$ cat src/rtl/tetris_pkg.sv
// Shared piece IDs and scheduler state encoding for the tetromino pipeline.
package tetris_pkg;

    localparam int PIECE_W = 3;

    localparam logic [PIECE_W-1:0] PIECE_NONE = 3'd0;
    localparam logic [PIECE_W-1:0] PIECE_I    = 3'd1;
    localparam logic [PIECE_W-1:0] PIECE_J    = 3'd2;
    localparam logic [PIECE_W-1:0] PIECE_L    = 3'd3;
    localparam logic [PIECE_W-1:0] PIECE_O    = 3'd4;
    localparam logic [PIECE_W-1:0] PIECE_S    = 3'd5;
    localparam logic [PIECE_W-1:0] PIECE_T    = 3'd6;
    localparam logic [PIECE_W-1:0] PIECE_Z    = 3'd7;

    typedef enum logic {
        S_FILL,
        S_FULL
    } sched_state_t;

endpackage

$ cat src/rtl/piece_fifo.sv
// Shift-register piece queue: head in slot 0, push lands just above the
// surviving entries, pop shifts everything down and clears the top slot.
module piece_fifo #(
    parameter int DEPTH = 3,
    parameter int PW    = 3
) (
    input  logic              clk,
    input  logic              rst,
    input  logic              push,
    input  logic              pop,
    input  logic [PW-1:0]     wdata,
    output logic [PW*DEPTH-1:0] slots,
    output logic [2:0]        count
);

    logic [PW-1:0] mem      [DEPTH];
    logic [PW-1:0] mem_next [DEPTH];
    logic [2:0]    count_next;
    logic [2:0]    wr_idx;

    // NOTE: every output of this block gets a default first, so no path can
    // leave a value unassigned and infer a latch.
    always_comb begin
        mem_next   = mem;
        count_next = count;
        wr_idx     = count - {2'b00, pop};
        if (pop) begin
            for (int i = 0; i < DEPTH - 1; i++) begin
                mem_next[i] = mem[i+1];
            end
            mem_next[DEPTH-1] = '0;
            count_next        = count - 3'd1;
        end
        if (push) begin
            for (int i = 0; i < DEPTH; i++) begin
                if (3'(i) == wr_idx) begin
                    mem_next[i] = wdata;
                end
            end
            count_next = count_next + 3'd1;
        end
    end

    // NOTE: the storage is reset, not just the count, because empty slots
    // are visible on the preview bus and must read as "no piece".
    always_ff @(posedge clk) begin
        if (rst) begin
            for (int i = 0; i < DEPTH; i++) begin
                mem[i] <= '0;
            end
            count <= 3'd0;
        end else begin
            mem   <= mem_next;
            count <= count_next;
        end
    end

    always_comb begin
        slots = '0;
        for (int i = 0; i < DEPTH; i++) begin
            slots[i*PW +: PW] = mem[i];
        end
    end

endmodule

$ cat src/rtl/piece_scheduler.sv
// Samples the free-running piece counter into a look-ahead queue and serves
// pop requests. Define PIECE_SCHED_NO_REPEAT_EN to reject back-to-back repeats.
module piece_scheduler
    import tetris_pkg::*;
#(
    parameter int DEPTH = 3,
    parameter int PW    = PIECE_W
) (
    input  logic                clk,
    input  logic                rst,
    input  logic [2:0]          rand_in,
    input  logic                pop,
    output logic [PW-1:0]       piece_out,
    output logic                piece_valid,
    output logic [PW*DEPTH-1:0] preview,
    output logic [2:0]          count,
    output logic                full
);

    localparam logic [2:0] DEPTH_C = 3'(DEPTH);

    sched_state_t  state, state_next;
    logic          pend;
    logic          accept;
    logic          push;
    logic          sample_ok;
    logic [2:0]    count_after;
    logic [2:0]    count_next;
    logic [PW-1:0] sample;

    assign sample = PW'(rand_in);
    assign full   = (count == DEPTH_C);

`ifdef PIECE_SCHED_NO_REPEAT_EN
    logic [PW-1:0] last_piece;

    // The most recently written piece is the tail, or the last delivered
    // piece once the queue has drained.
    always_comb begin
        last_piece = piece_out;
        for (int i = 0; i < DEPTH; i++) begin
            if (3'(i + 1) == count) begin
                last_piece = preview[i*PW +: PW];
            end
        end
    end

    assign sample_ok = (sample != '0) && (sample != last_piece);
`else
    assign sample_ok = (sample != '0);
`endif

    always_comb begin
        accept      = (pop | pend) && (count != 3'd0);
        count_after = count - {2'b00, accept};
        // A pop from a full queue reopens a slot in the same cycle.
        push        = sample_ok && (count_after < DEPTH_C)
                      && ((state == S_FILL) || accept);
        count_next  = count_after + {2'b00, push};

        state_next = state;
        unique case (state)
            S_FILL: if (!accept && count_next == DEPTH_C) state_next = S_FULL;
            S_FULL: if (accept) state_next = S_FILL;
            default: state_next = S_FILL;
        endcase
    end

    // NOTE: state registers use non-blocking assignments so every flop
    // samples the pre-edge values regardless of statement order.
    always_ff @(posedge clk) begin
        if (rst) begin
            state       <= S_FILL;
            pend        <= 1'b0;
            piece_out   <= '0;
            piece_valid <= 1'b0;
        end else begin
            state       <= state_next;
            pend        <= !accept && (pend | pop);
            piece_valid <= accept;
            if (accept) begin
                piece_out <= preview[PW-1:0];
            end
        end
    end

    piece_fifo #(
        .DEPTH (DEPTH),
        .PW    (PW)
    ) u_fifo (
        .clk   (clk),
        .rst   (rst),
        .push  (push),
        .pop   (accept),
        .wdata (sample),
        .slots (preview),
        .count (count)
    );

endmodule

$ cat config.mk
export PLATFORM = ihp-sg13g2
export DESIGN_NAME = piece_scheduler
export DESIGN_NICKNAME = d
export VERILOG_FILES = /design/src/rtl/tetris_pkg.sv /design/src/rtl/piece_fifo.sv /design/src/rtl/piece_scheduler.sv
export SDC_FILE = /design/constraint.sdc
export NUM_CORES = 1
export LEC_CHECK = 0
export ABC_AREA = 1
export BUFFER_PORTS_ARGS = -buffer_cell sg13g2_buf_1
export CAP_MARGIN = 0
export CORE_MARGIN = 24
export CORE_UTILIZATION = 40
export CTS_BUF_LIST = sg13g2_buf_8 sg13g2_buf_16
export DETAILED_ROUTE_END_ITERATION = 6
export PLACE_DENSITY = 0.62
export REMOVE_ABC_BUFFERS = 1
export SLEW_MARGIN = 20
export SYNTH_ARGS = -nofsm -noshare
export SYNTH_HDL_FRONTEND = slang
export SYNTH_SLANG_ARGS = --single-unit
$ cat constraint.sdc
create_clock -name clk -period 1.47 [get_ports clk]
set_input_delay 0 -clock clk [delete_from_list [all_inputs] [get_ports clk]]
set_output_delay 0 -clock clk [all_outputs]
set_load 0.02 [all_outputs]
Word-level counts from Yosys, hierarchy flattened
Index checks and enable logic that the tools add are counted.
{ "word_totals": {"ff_bits": 18, "latch_bits": 0, "mem_bits_rw": 0, "rom_bits": 0, "in_bits": 6, "out_inout_bits": 17, "elab_cells": 39, "mem_count": 0} }
{ "classes": {"n_addsub": 4, "multipliers": 0, "n_div": 0, "order_cmp": 1, "eq_ne": 4, "n_shift": 0, "muxes": 10, "bitwise_logic": 2, "n_reduce_logical": 10} }
{ "ops": {"columns": ["operator", "n"], "rows": [
  ["two-way mux 9 bit", 2],
  ["two-way mux 3 bit", 5],
  ["equality test 3 x 2 -> 1 bit (second input constant)", 2],
  ["nonzero test 3 bit", 2],
  ["logical AND 1 bit", 5],
  ["adder 3 x 1 -> 3 bit", 1],
  ["adder 3 x 1 -> 3 bit (second input constant)", 1],
  ["equality test 1 x 3 -> 1 bit (first input constant)", 1],
  ["equality test 2 x 3 -> 1 bit (first input constant)", 1],
  ["logical NOT 3 bit", 1],
  ["less-than comparator 3 x 2 -> 1 bit (second input constant)", 1],
  ["subtractor 3 x 1 -> 3 bit", 1],
  ["subtractor 3 x 1 -> 3 bit (second input constant)", 1],
  ["two-way mux 1 bit", 2],
  ["one-hot mux 1 bit (2 select lines)", 1],
  ["logical NOT 1 bit", 1],
  ["logical OR 1 bit", 1],
  ["inverter 1 bit", 1],
  ["bitwise OR 1 bit", 1]
]} }

Longest topological paths before layout
Gate-level depths: netlist of the first run.
{ "logic_depth": {"ltp_word": 11, "ltp_mapped": 10, "depth_no_buf": 10} }

Modules after synthesis
Synthesis of the first run repeated with hierarchy kept, for this count alone.
{ "unflattened": {"hier_cells": 128, "area_unflattened_um2": 1847.1} }
{ "modules_own_cells": {"columns": ["mod", "instances", "cells_per_inst", "area_per_inst_um2", "seq_area_each_um2"], "rows": [
  ["piece_fifo", 1, 85, 1241.0, 587.9],
  ["piece_scheduler", 1, 43, 606.0, 293.9]
]} }

Worst setup path before layout of the first run
No wires, ideal clock.
{ "synth_path": {"path_kind": "register to register", "start": "reg u_fifo.count[0]", "end": "reg u_fifo.mem, in the netlist u_fifo.slots[3]", "setup_time_ns": 0.126, "arrival_time_ns": 0.986, "t_required_ns": 1.344, "setup_slack_ns": 0.358, "path_stages_with_launch": 10, "path_buffers": 0, "synth_period_minus_slack_ns": 1.112, "cell_sequence": "dfrbpq_1 > nor2_2 > nand2_2 > nand2_2 > nand2_2 > nor2_2 > nand3_1 > nand2_1 > nand2_1 > a21oi_1"} }
{ "synth_via": {"elab_chain_len": 7, "elab_cells_between_ends": 11, "cone_classes": "1 x add/sub; 1 x order compare; 1 x eq/ne; 3 x mux; 5 x reduce/logical"} }
{ "synth_lines": {"columns": ["element", "line_no", "text"], "rows": [
  ["start, declared", "piece_fifo.sv:13", "output logic [2:0] count"],
  ["start signal, assigned", "piece_fifo.sv:54", "count <= count_next;"],
  ["nonzero test 3 bit", "piece_scheduler.sv:54", "accept = (pop | pend) && (count != 3'd0);"],
  ["logical AND 1 bit", "piece_scheduler.sv:54", null],
  ["subtractor 3 x 1 -> 3 bit", "piece_fifo.sv:26, piece_scheduler.sv:55", null],
  ["less-than comparator 3 x 2 -> 1 bit", "piece_scheduler.sv:57", "push = sample_ok && (count_after < DEPTH_C)"],
  ["logical AND 1 bit", "piece_scheduler.sv:57", null],
  ["logical AND 1 bit", "piece_scheduler.sv:58", "&& ((state == S_FILL) || accept);"],
  ["two-way mux 9 bit *", "piece_fifo.sv:34", "if (push) begin"],
  ["end signal, assigned", "piece_fifo.sv:53", "mem <= mem_next;"],
  ["end, declared", "piece_fifo.sv:16", "logic [PW-1:0] mem [DEPTH];"]
]} }
Mark *: on every way between the ends. The rest lies on a longest branch, timed or not.
A chain may end at the register's enable or synchronous reset.

Final worst setup path of the first run
{ "layout_path": {"start": "reg u_fifo.count[2]", "end": "reg u_fifo.mem, in the netlist u_fifo.slots[5]"} }
The elaborated chain is that of the path after synthesis.

==> reports/metrics.cfg, run 1 <==
[routing]
routed_via_density=5.082
finalWirelength_mm=3.289
dr.pass1.iters=4
routedWlPerCell_um=19.23
drc=0
via_count=869
ant_nets=0
dr.first_iter.drc_count=56

[cells_and_area]
antenna_cells=0
instances_no_fill=171
layout-drive-gt1-share_pct=8.772
seq_area_um2=881.8
area_growth_pct=25.50
nFillCells=234
multi_input_area_um2=727.6
nets=177

[clock_network]
numCtsBuffers=5
cts_buffer_depth=2
root_buffer=buf_8
clock_sinks=18
cts_setup_buffers=0
insertion_delay_ns=0.14
htree_levels=2
path_clk_slew_ns=0.03
cts_tree=built
cts-resized-gates=0
cts_hold_buf=0

[sta]
skew_ns=0.003728
rsz0062_at_grt=false
fin_tns_setup_ns=0
setup_viol=0
drv_slew=0
holdWs_ns=0.08560
fmaxAchievable_ghz=0.8424
relSlewSlack_pct=90.92
fin_crit_sh_pct=80.76
worst_pin_slew_ns=0.2277
period_minus_slack_ns=1.187
drv_fanout=0
hold_viol_final=0
setup_slack_ns=0.2829

[power]
power_per_cell_area_nw_per_um2=683.9
power.switching_uw=367.2
finalPower_mw=1.484
leakagePower_nw=118.6
p_int_mw=1.117
p_seq_share_pct=53.9
combPwrFrac_pct=19.9
worst_ir_drop_vdd_uv=3781
clockPowerShare_pct=26.2
swShare_pct=24.74

[setup_path]
r2r.worst_path.cells=8
reg2reg_slack_ns=0.28
required_ns=1.48
cp-end-kind=register
worstPathArrival_ns=1.20
rr_startpoint=u_fifo.count[2]$_SDFF_PP0_
startpoint_type=register
r2r_end=u_fifo.slots[5]$_SDFF_PP0_
path_class=register to register
crit_fanout=7

[floorplan]
die_area_um2=12940
die_y_um=113.8
io_pins=23
die_width_um=113.8
rows=16
core_um2=3948
start_util_pct=43.80
tap_cells=0

[grt]
grt_pass1_wl_mm=5.428
grt_max_degree=8
grt_usage_pct=3.963
antenna_found_initial=0
grt_pass1_vias=895
grt_overflow_total=0

[logic_synthesis]
synth_warnings=1
yosys-top-cells-area=dfrbpq_1 51%, nand2_1 8.0%, a21oi_1 7.3%
syn_area_um2=1729
ys_ff_latch=18
synth_cells=121
synth_cell_type_count=15
seq_area_frac_synth_pct=51.00
yosysTopAreaCell=dfrbpq_1
postSynthAreaPerCell_um2=14.29
yosysTopAreaCellShare_pct=51.00

[placement]
pre_cts_ws_ns=0.2976
place.gp.congestion=0.4672
dpl.cell_count=164
port_buffers=22
post-dp-hpwl_mm=2.787

[hold_path]
hp-start=rst
hold_end=state$_SDFF_PP0_
hp-class=input pin to register
holdPathStages=2

[flow_run]
drv_cap=0

[run_status]
status=completed

cell usage in the layout, fill, tap and decap left out:
cell type | netlist | routed
o21ai_1 | 7 | 7
buf_8 | 0 | 5
nand2_2 | 5 | 5
a21oi_2 | 2 | 2
dfrbpq_1 | 18 | 18
nand2_1 | 19 | 19
and3_1 | 1 | 1
inv_1 | 18 | 20
buf_1 | 2 | 28
a21oi_1 | 14 | 14
nor3_1 | 2 | 2
nand4_1 | 6 | 6
nor2_1 | 12 | 12
nand3_1 | 11 | 11
tiehi | 1 | 18
nor2_2 | 3 | 3
sequential cells by signal (all words and copies together), names as in the netlist:
name,count
piece_valid,1
state,1
pend,1
u_fifo.slots,9
u_fifo.count,3
piece_out,3
synthesized netlist by cell type (all sizes together):
cell type and count:
tiehi 1, buf 2, dfrbpq 18, nand2 24, o21ai 7, nor3 2, nor2 15, a21oi 16
and3 1, inv 18, nand3 11, nand4 6
power groups by stage:
stage               sequential [mW]  combinational, mW  clock [mW]
floorplan                     0.841              0.164           0
global placement              0.807              0.299           0
detailed placement            0.808              0.302           0
CTS                           0.801              0.303       0.403
global route                  0.808              0.340       0.426
finish                        0.800              0.296       0.388
worst max path at each step:
stage	from	end	slack [ns]	depth (start not counted)
6_report	u_fifo.count[2]$_SDFF_PP0_	u_fifo.slots[5]$_SDFF_PP0_	0.28	8
5_1_grt	pend$_SDFF_PP0_	u_fifo.slots[5]$_SDFF_PP0_	0.13	8
4_1_cts	u_fifo.count[2]$_SDFF_PP0_	u_fifo.slots[5]$_SDFF_PP0_	0.28	8
3_5_place_dp	u_fifo.count[2]$_SDFF_PP0_	u_fifo.slots[5]$_SDFF_PP0_	0.30	8
3_3_place_gp	pend$_SDFF_PP0_	u_fifo.slots[5]$_SDFF_PP0_	0.29	8
2_1_floorplan	u_fifo.count[2]$_SDFF_PP0_	u_fifo.slots[6]$_SDFF_PP0_	0.28	7
per-layer routing:
metal,vias to the layer above,part of all wire (%),track usage (%),wire length [µm]
Metal1,500,-,-,-
Metal2,361,55,10.26,1814
Metal3,8,43,6.092,1428
Metal4,0,1.4,0,47
Metal5,-,0,0,0
cell type report:
class | count | share of cell area (%)
inverter | 18 | 4.515
tie | 18 | 6.020
clock inverter | 2 | 0.5017
timing repair buffer | 28 | 9.365
sequential | 18 | 40.64
multi-input combinational | 82 | 33.53
clock buffer | 5 | 5.435
metrics by stage:
step	util (%)	area, µm²
after CTS	54.96	2170
after detailed placement	51.70	2041
after global placement	51.70	2041
after global routing	54.96	2170
final	54.96	2170
after floorplan	-	1838
worst max-delay path: stages (launching register included):
cell and delay [ns]:
dfrbpq_1 0.23, inv_1 0.08, nand2_2 0.07, a21oi_2 0.12, inv_1 0.12, nand3_1 0.24, nand2_1 0.07, nand2_1 0.06
a21oi_1 0.07
cells by family (layout without fill, tap and decap cells):
kind of cell    Yosys count  count (layout)  synth area share (%)
compound gates           23              23                 12.70
flops                    18              18                 51.00
buf+inv                  20              53                 6.506
simple gates             59              59                 29.38
other cells               1              18                0.4197
Power figures use the tool's default switching activity.
==> run 2, diff against run 1 <==
--- a/config.mk
+++ b/config.mk
@@ -12,7 +12,7 @@
 export CORE_UTILIZATION = 40
 export CTS_BUF_LIST = sg13g2_buf_8 sg13g2_buf_16
 export DETAILED_ROUTE_END_ITERATION = 6
-export PLACE_DENSITY = 0.62
+export PLACE_DENSITY = 0.65
 export REMOVE_ABC_BUFFERS = 1
 export SLEW_MARGIN = 20
 export SYNTH_ARGS = -nofsm -noshare
==> constraint.sdc (replaced) <==
create_clock -name clk -period 1 [get_ports clk]
set_input_delay 0 -clock clk [delete_from_list [all_inputs] [get_ports clk]]
set_output_delay 0 -clock clk [all_outputs]
set_load 0.02 [all_outputs]
==> reports/metrics.cfg, run 2 (synthesis results as in run 1) <==
[routing]
routed_via_density=5.231  ; +2.9%
ant_nets=0  ; unchanged
finalWirelength_mm=3.951  ; +20%
dr.pass1.iters=4  ; unchanged
routedWlPerCell_um=20.26  ; +5.3%
drc=0  ; unchanged
dr.first_iter.drc_count=73  ; +30%
via_count=1020  ; +17%

[clock_network]
htree_levels=2  ; unchanged
root_buffer=buf_8
cts_buffer_depth=2  ; unchanged
path_clk_slew_ns=0.03  ; about the same
insertion_delay_ns=0.14  ; about the same
cts_tree=built
numCtsBuffers=5  ; unchanged
clock_sinks=18  ; unchanged

[grt]
grt_usage_pct=4.392  ; +0.43 points
antenna_found_initial=0  ; unchanged
grt_max_degree=9  ; +1
grt_pass1_vias=1008  ; +13%
grt_pass1_wl_mm=6.084  ; +12%
grt_overflow_total=0  ; unchanged

[cells_and_area]
final_common_cell=buf_1
largest_reg_flops=9  ; unchanged
area_growth_pct=42.71
nets=201  ; +14%
nFillCells=228  ; -2.6%
layout-drive-gt1-share_pct=23.59  ; +15 points
instances_no_fill=195  ; +14%
final_cell_mix=43 x buf_1, 18 x tiehi, 16 x inv_1
antenna_cells=0  ; unchanged

[sta]
rsz0062_at_grt=true
worst_pin_slew_ns=0.1872  ; -0.04048 ns
setup_viol=11  ; +11
period_minus_slack_ns=1.115  ; -0.07229 ns
skew_ns=0.002017  ; -0.001711 ns
holdWs_ns=0.06111  ; -0.02449 ns
fin_crit_sh_pct=111.5  ; +31 points
fmaxAchievable_ghz=0.8970  ; +6.5%
drv_slew=0  ; unchanged
setup_slack_ns=-0.1149  ; -0.3977 ns
hold_viol_final=0  ; unchanged
relSlewSlack_pct=92.53  ; +1.6 points
drv_fanout=0  ; unchanged

[setup_path]
crit_fanout=6  ; -1
cp-end-kind=register
worstPathArrival_ns=1.13  ; -0.07 ns
required_ns=1.01  ; -0.47 ns
startpoint_type=register
path_class=register to register

[power]
p_seq_share_pct=49.7  ; -4.2 points
worst_ir_drop_vdd_uv=5677  ; +50%
power_per_cell_area_nw_per_um2=959.5  ; +40%
clockPowerShare_pct=24.2  ; -2.0 points
combPwrFrac_pct=26.0  ; +6.1 points
swShare_pct=26.13  ; +1.4 points
leakagePower_nw=103.7  ; -13%
p_int_mw=1.749  ; +57%
power.switching_uw=618.5  ; +68%

[placement]
dpl.cell_count=180  ; +9.8%
pre_cts_ws_ns=-0.06786  ; -0.3655 ns
port_buffers=22  ; unchanged
place.gp.congestion=0.4640  ; -0.68%
post-dp-hpwl_mm=2.849  ; +2.2%

[floorplan]
die_area_um2=12940  ; unchanged
start_util_pct=43.80  ; unchanged
rows=16  ; unchanged
io_pins=23  ; unchanged
die_y_um=113.8  ; unchanged
die_width_um=113.8  ; unchanged
core_um2=3948  ; unchanged
tap_cells=0  ; unchanged

[hold_path]
hp-class=input pin to register

[run_status]
status=finished, violations left
violations=setup timing

[flow_run]
drv_cap=0  ; unchanged

==> run 2: changes by cell type in the layout (fill, tap and decap cells not counted), moves of 3 or more <==
cell and change:
buf_2 +6, dfrbpq_1 -3, inv_2 +4, nand2_2 +10, inv_1 -4, a21oi_2 +3, nand2_1 -10, buf_1 +15
a21oi_1 -3, dfrbpq_2 +3
==> run 2: power by group through the flow <==
stage               Clock, mW  Combinational [mW]  Sequential, mW
global placement            0               0.519            1.18
global route            0.614               0.680            1.19
finish                  0.573               0.616            1.18
floorplan                   0               0.242            1.24
detailed placement          0               0.528            1.18
CTS                     0.583               0.575            1.18
==> run 2: per-stage QoR <==
| stage | power (mW) | area, µm² | TNS, ns | util, % |
|---|---|---|---|---|
| after floorplan | 1.478 | 1838 | -1.851 | - |
| after global placement | 1.698 | 2194 | -0.06020 | 55.56 |
| after detailed placement | 1.710 | 2194 | -0.4656 | 55.56 |
| after CTS | 2.335 | 2413 | -0.3067 | 61.12 |
| after global routing | 2.483 | 2468 | -1.686 | 62.50 |
| final | 2.368 | 2468 | -0.7497 | 62.50 |
==> run 2: repair_timing <==
| item | CTS | global route |
|---|---|---|
| pin swaps | 10 | 14 |
| hold buffers | 0 | 0 |
| resized for setup | 13 | 13 |
| setup buffers | 6 | 6 |
| setup endpoints to repair | 12 | 15 |
==> run 2: worst max-delay path, cell delays in order (launching register included) <==
cell,delay (ns)
dfrbpq_2,0.18
nor2_2,0.08
nand2_2,0.08
nand2_2,0.05
nand2_2,0.06
nor2_2,0.10
nand3_1,0.12
buf_2,0.14
buf_1,0.08
nand3_1,0.04
a21oi_1,0.05
==> run 2: worst paths after layout <==
check | from | endpoint | slack (ns) | cells after the start
min | rst | u_fifo.count[1]$_SDFF_PP0_ | 0.06 | 2
max reg2reg | u_fifo.count[0]$_SDFF_PP0_ | u_fifo.slots[4]$_SDFF_PP0_ | -0.11 | 10
max | u_fifo.count[0]$_SDFF_PP0_ | u_fifo.slots[4]$_SDFF_PP0_ | -0.11 | 10
min reg2reg | u_fifo.slots[1]$_SDFF_PP0_ | piece_out[1]$_SDFFE_PP0P_ | 0.30 | 2
==> run 2: metal layers <==
layer   share of wire, %  routed length, µm  global-route usage, %  up-vias
Metal1                 -                  -                      -      545
Metal2                57               2244                  11.72      456
Metal3                41               1631                  6.490       19
Metal4               1.9                 75                      0        0
Metal5                 0                  0                      0        -
==> run 2: cell type report <==
cell class                      count  area (µm²)  area share [%]
Sequential cell                    18       887.2           35.96
Timing Repair Buffer               52       428.2           17.35
Clock buffer                        5       117.9           4.779
Multi-Input combinational cell     82       787.4           31.91
Tie cell                           18       130.6           5.294
Inverter                           18       105.2           4.265
Clock inverter                      2       10.89          0.4412
==> run 3, diff against run 2 <==
--- a/config.mk
+++ b/config.mk
@@ -8,11 +8,12 @@
 export ABC_AREA = 1
 export BUFFER_PORTS_ARGS = -buffer_cell sg13g2_buf_1
 export CAP_MARGIN = 0
-export CORE_MARGIN = 24
-export CORE_UTILIZATION = 40
+export CORE_AREA = 18 18 81 84
 export CTS_BUF_LIST = sg13g2_buf_8 sg13g2_buf_16
 export DETAILED_ROUTE_END_ITERATION = 6
-export PLACE_DENSITY = 0.65
+export DIE_AREA = 0 0 99 102
+export MAX_ROUTING_LAYER = Metal4
+export PLACE_DENSITY = 0.71
 export REMOVE_ABC_BUFFERS = 1
 export SLEW_MARGIN = 20
 export SYNTH_ARGS = -nofsm -noshare
==> reports/metrics.cfg, run 3 (synthesis results as in run 1) <==
[floorplan]
die_y_um=102  ; -10%
core_um2=4010  ; +1.6%
start_util_pct=43.12  ; -0.67 points
rows=17  ; +1
io_pins=23  ; unchanged
tap_cells=0  ; unchanged
die_area_um2=10100  ; -22%
die_width_um=99  ; -13%

[routing]
dr.pass1.iters=4  ; unchanged
drt-metal2-wl_mm=2.088  ; -7.0%
drc=0  ; unchanged
highest_layer=Metal4
dr_wl_metal4_um=141  ; +88%
ant_nets=0  ; unchanged
via_count=972  ; -4.7%
routed_via_density=5.010  ; -4.2%
wl_metal3_mm=1.290  ; -21%
dr.first_iter.drc_count=72  ; -1.4%
routedWlPerCell_um=18.14  ; -10%
finalWirelength_mm=3.520  ; -11%

[cells_and_area]
largest_reg_flops=9  ; unchanged
final_cell_mix=41 x buf_1, 18 x tiehi, 17 x inv_1
final_common_cell=buf_1
nets=200  ; -0.50%
area_growth_pct=42.50
layout-drive-gt1-share_pct=20.62  ; -3.0 points
antenna_cells=0  ; unchanged
instances_no_fill=194  ; -0.51%

[sta]
period_minus_slack_ns=1.078  ; -0.03653 ns
rsz0062_at_grt=true
setup_viol=10  ; -1
worst_pin_slew_ns=0.1793  ; -0.007944 ns
fmaxAchievable_ghz=0.9274  ; +3.4%
drv_slew=0  ; unchanged
skew_ns=0.002527  ; +0.0005105 ns
fin_crit_sh_pct=107.8  ; -3.7 points
relSlewSlack_pct=92.85  ; +0.32 points
hold_viol_final=0  ; unchanged
drv_fanout=0  ; unchanged
setup_slack_ns=-0.07833  ; +0.03653 ns

[setup_path]
crit_fanout=6  ; unchanged
rr_startpoint=u_fifo.count[1]$_SDFF_PP0_
startpoint_type=register
max_stage_delay_ns=0.18  ; about the same
worstPathArrival_ns=1.09  ; -0.04 ns
path_class=register to register
crit_top_cell=nand3_1
crit_chain=nor2_2, nand2_2, a21oi_2, inv_2, nand3_1, buf_2, buf_1, nand3_1, a21oi_1
crit_start=u_fifo.count[1]$_SDFF_PP0_
reg2reg_slack_ns=-0.08  ; +0.04 ns
crit_slowest_cell=dfrbpq_1
cp-end-kind=register
required_ns=1.01  ; about the same

[run_status]
status=finished, violations left
violations=setup timing

[grt]
grt_pass1_wl_mm=5.932  ; -2.5%
grt_usage_pct=7.487  ; +3.1 points
grt_max_degree=9  ; unchanged
grt_overflow_total=0  ; unchanged
grt_pass1_vias=1009  ; +0.099%
antenna_found_initial=0  ; unchanged

[hold_path]
hp-start=rand_in[2]
hp-class=input pin to register

[power]
finalPower_mw=2.358  ; -0.39%
power_per_cell_area_nw_per_um2=957.1  ; -0.25%
leakagePower_nw=108.9  ; +5.1%
worst_ir_drop_vdd_uv=7248  ; +28%

[placement]
place.gp.congestion=0.5892  ; +27%
post-dp-hpwl_mm=2.723  ; -4.4%
dpl.cell_count=176  ; -2.2%
port_buffers=22  ; unchanged
pre_cts_ws_ns=-0.1013  ; -0.03343 ns

[flow_run]
drv_cap=0  ; unchanged

[clock_network]
cts_hold_buf=0  ; unchanged
root_buffer=buf_8
numCtsBuffers=5  ; unchanged
cts_tree=built
htree_levels=2  ; unchanged
insertion_delay_ns=0.14  ; about the same
path_clk_slew_ns=0.03  ; about the same
clock_sinks=18  ; unchanged
cts_buffer_depth=2  ; unchanged

[run 3: layer usage]
metal | global-route usage (%) | vias to the layer above
Metal4 | 0 | 0
Metal2 | 15.42 | 406
Metal3 | 7.135 | 27
Metal5 | - | -
Metal1 | - | 539
[run 3: cell type report]
| cell class | count | area (µm²) |
|---|---|---|
| fillers | 227 | 1546 |
| repair buffers | 51 | 446.3 |
| clock inverters | 2 | 10.89 |
| tie cells | 18 | 130.6 |
| clock buffers | 5 | 117.9 |
| flip-flops and latches | 18 | 885.4 |
| multi-input cells | 82 | 769.3 |
| inverters | 18 | 103.4 |
[run 3: stage by stage]
step	setup TNS [ns]	utilization [%]	hold WS, ns	area [µm²]
floorplan	-1.851	-	0.05272	1838
detailed placement	-0.4960	53.76	0.2310	2156
global route	-1.616	61.45	0.1011	2464
finish	-0.5302	61.45	0.09309	2464
CTS	-0.2432	58.05	0.08149	2328
global placement	-0.01479	53.76	0.2213	2156
[run 3: worst max-delay path: cells and delay by family (launching register included)]
kind / cells / cell delay, ns
buf+inv: 3 / 0.24
compound gates: 2 / 0.22
simple gates: 4 / 0.31
flops: 1 / 0.18
[run 3: worst paths after layout]
kind | end | depth (start not counted)
worst max register to register | u_fifo.slots[3]$_SDFF_PP0_ | 9
worst min register to register | piece_out[2]$_SDFFE_PP0P_ | 2
worst max-delay path | u_fifo.slots[3]$_SDFF_PP0_ | 9
worst min-delay path | u_fifo.slots[8]$_SDFF_PP0_ | 3
[run 3: timing repair]
action                                  in CTS  in global routing
endpoints found under the setup margin       9                 15
pin swaps                                    7                 12
setup buffers                                5                  8
resized for setup                            2                 20
[run 3: report_power, final]
group | internal, mW | total [mW] | switching [mW]
sequential | 1.13 | 1.18 | 0.0443
clock | 0.374 | 0.572 | 0.198
combinational | 0.251 | 0.611 | 0.359
total | 1.76 | 2.36 | 0.602
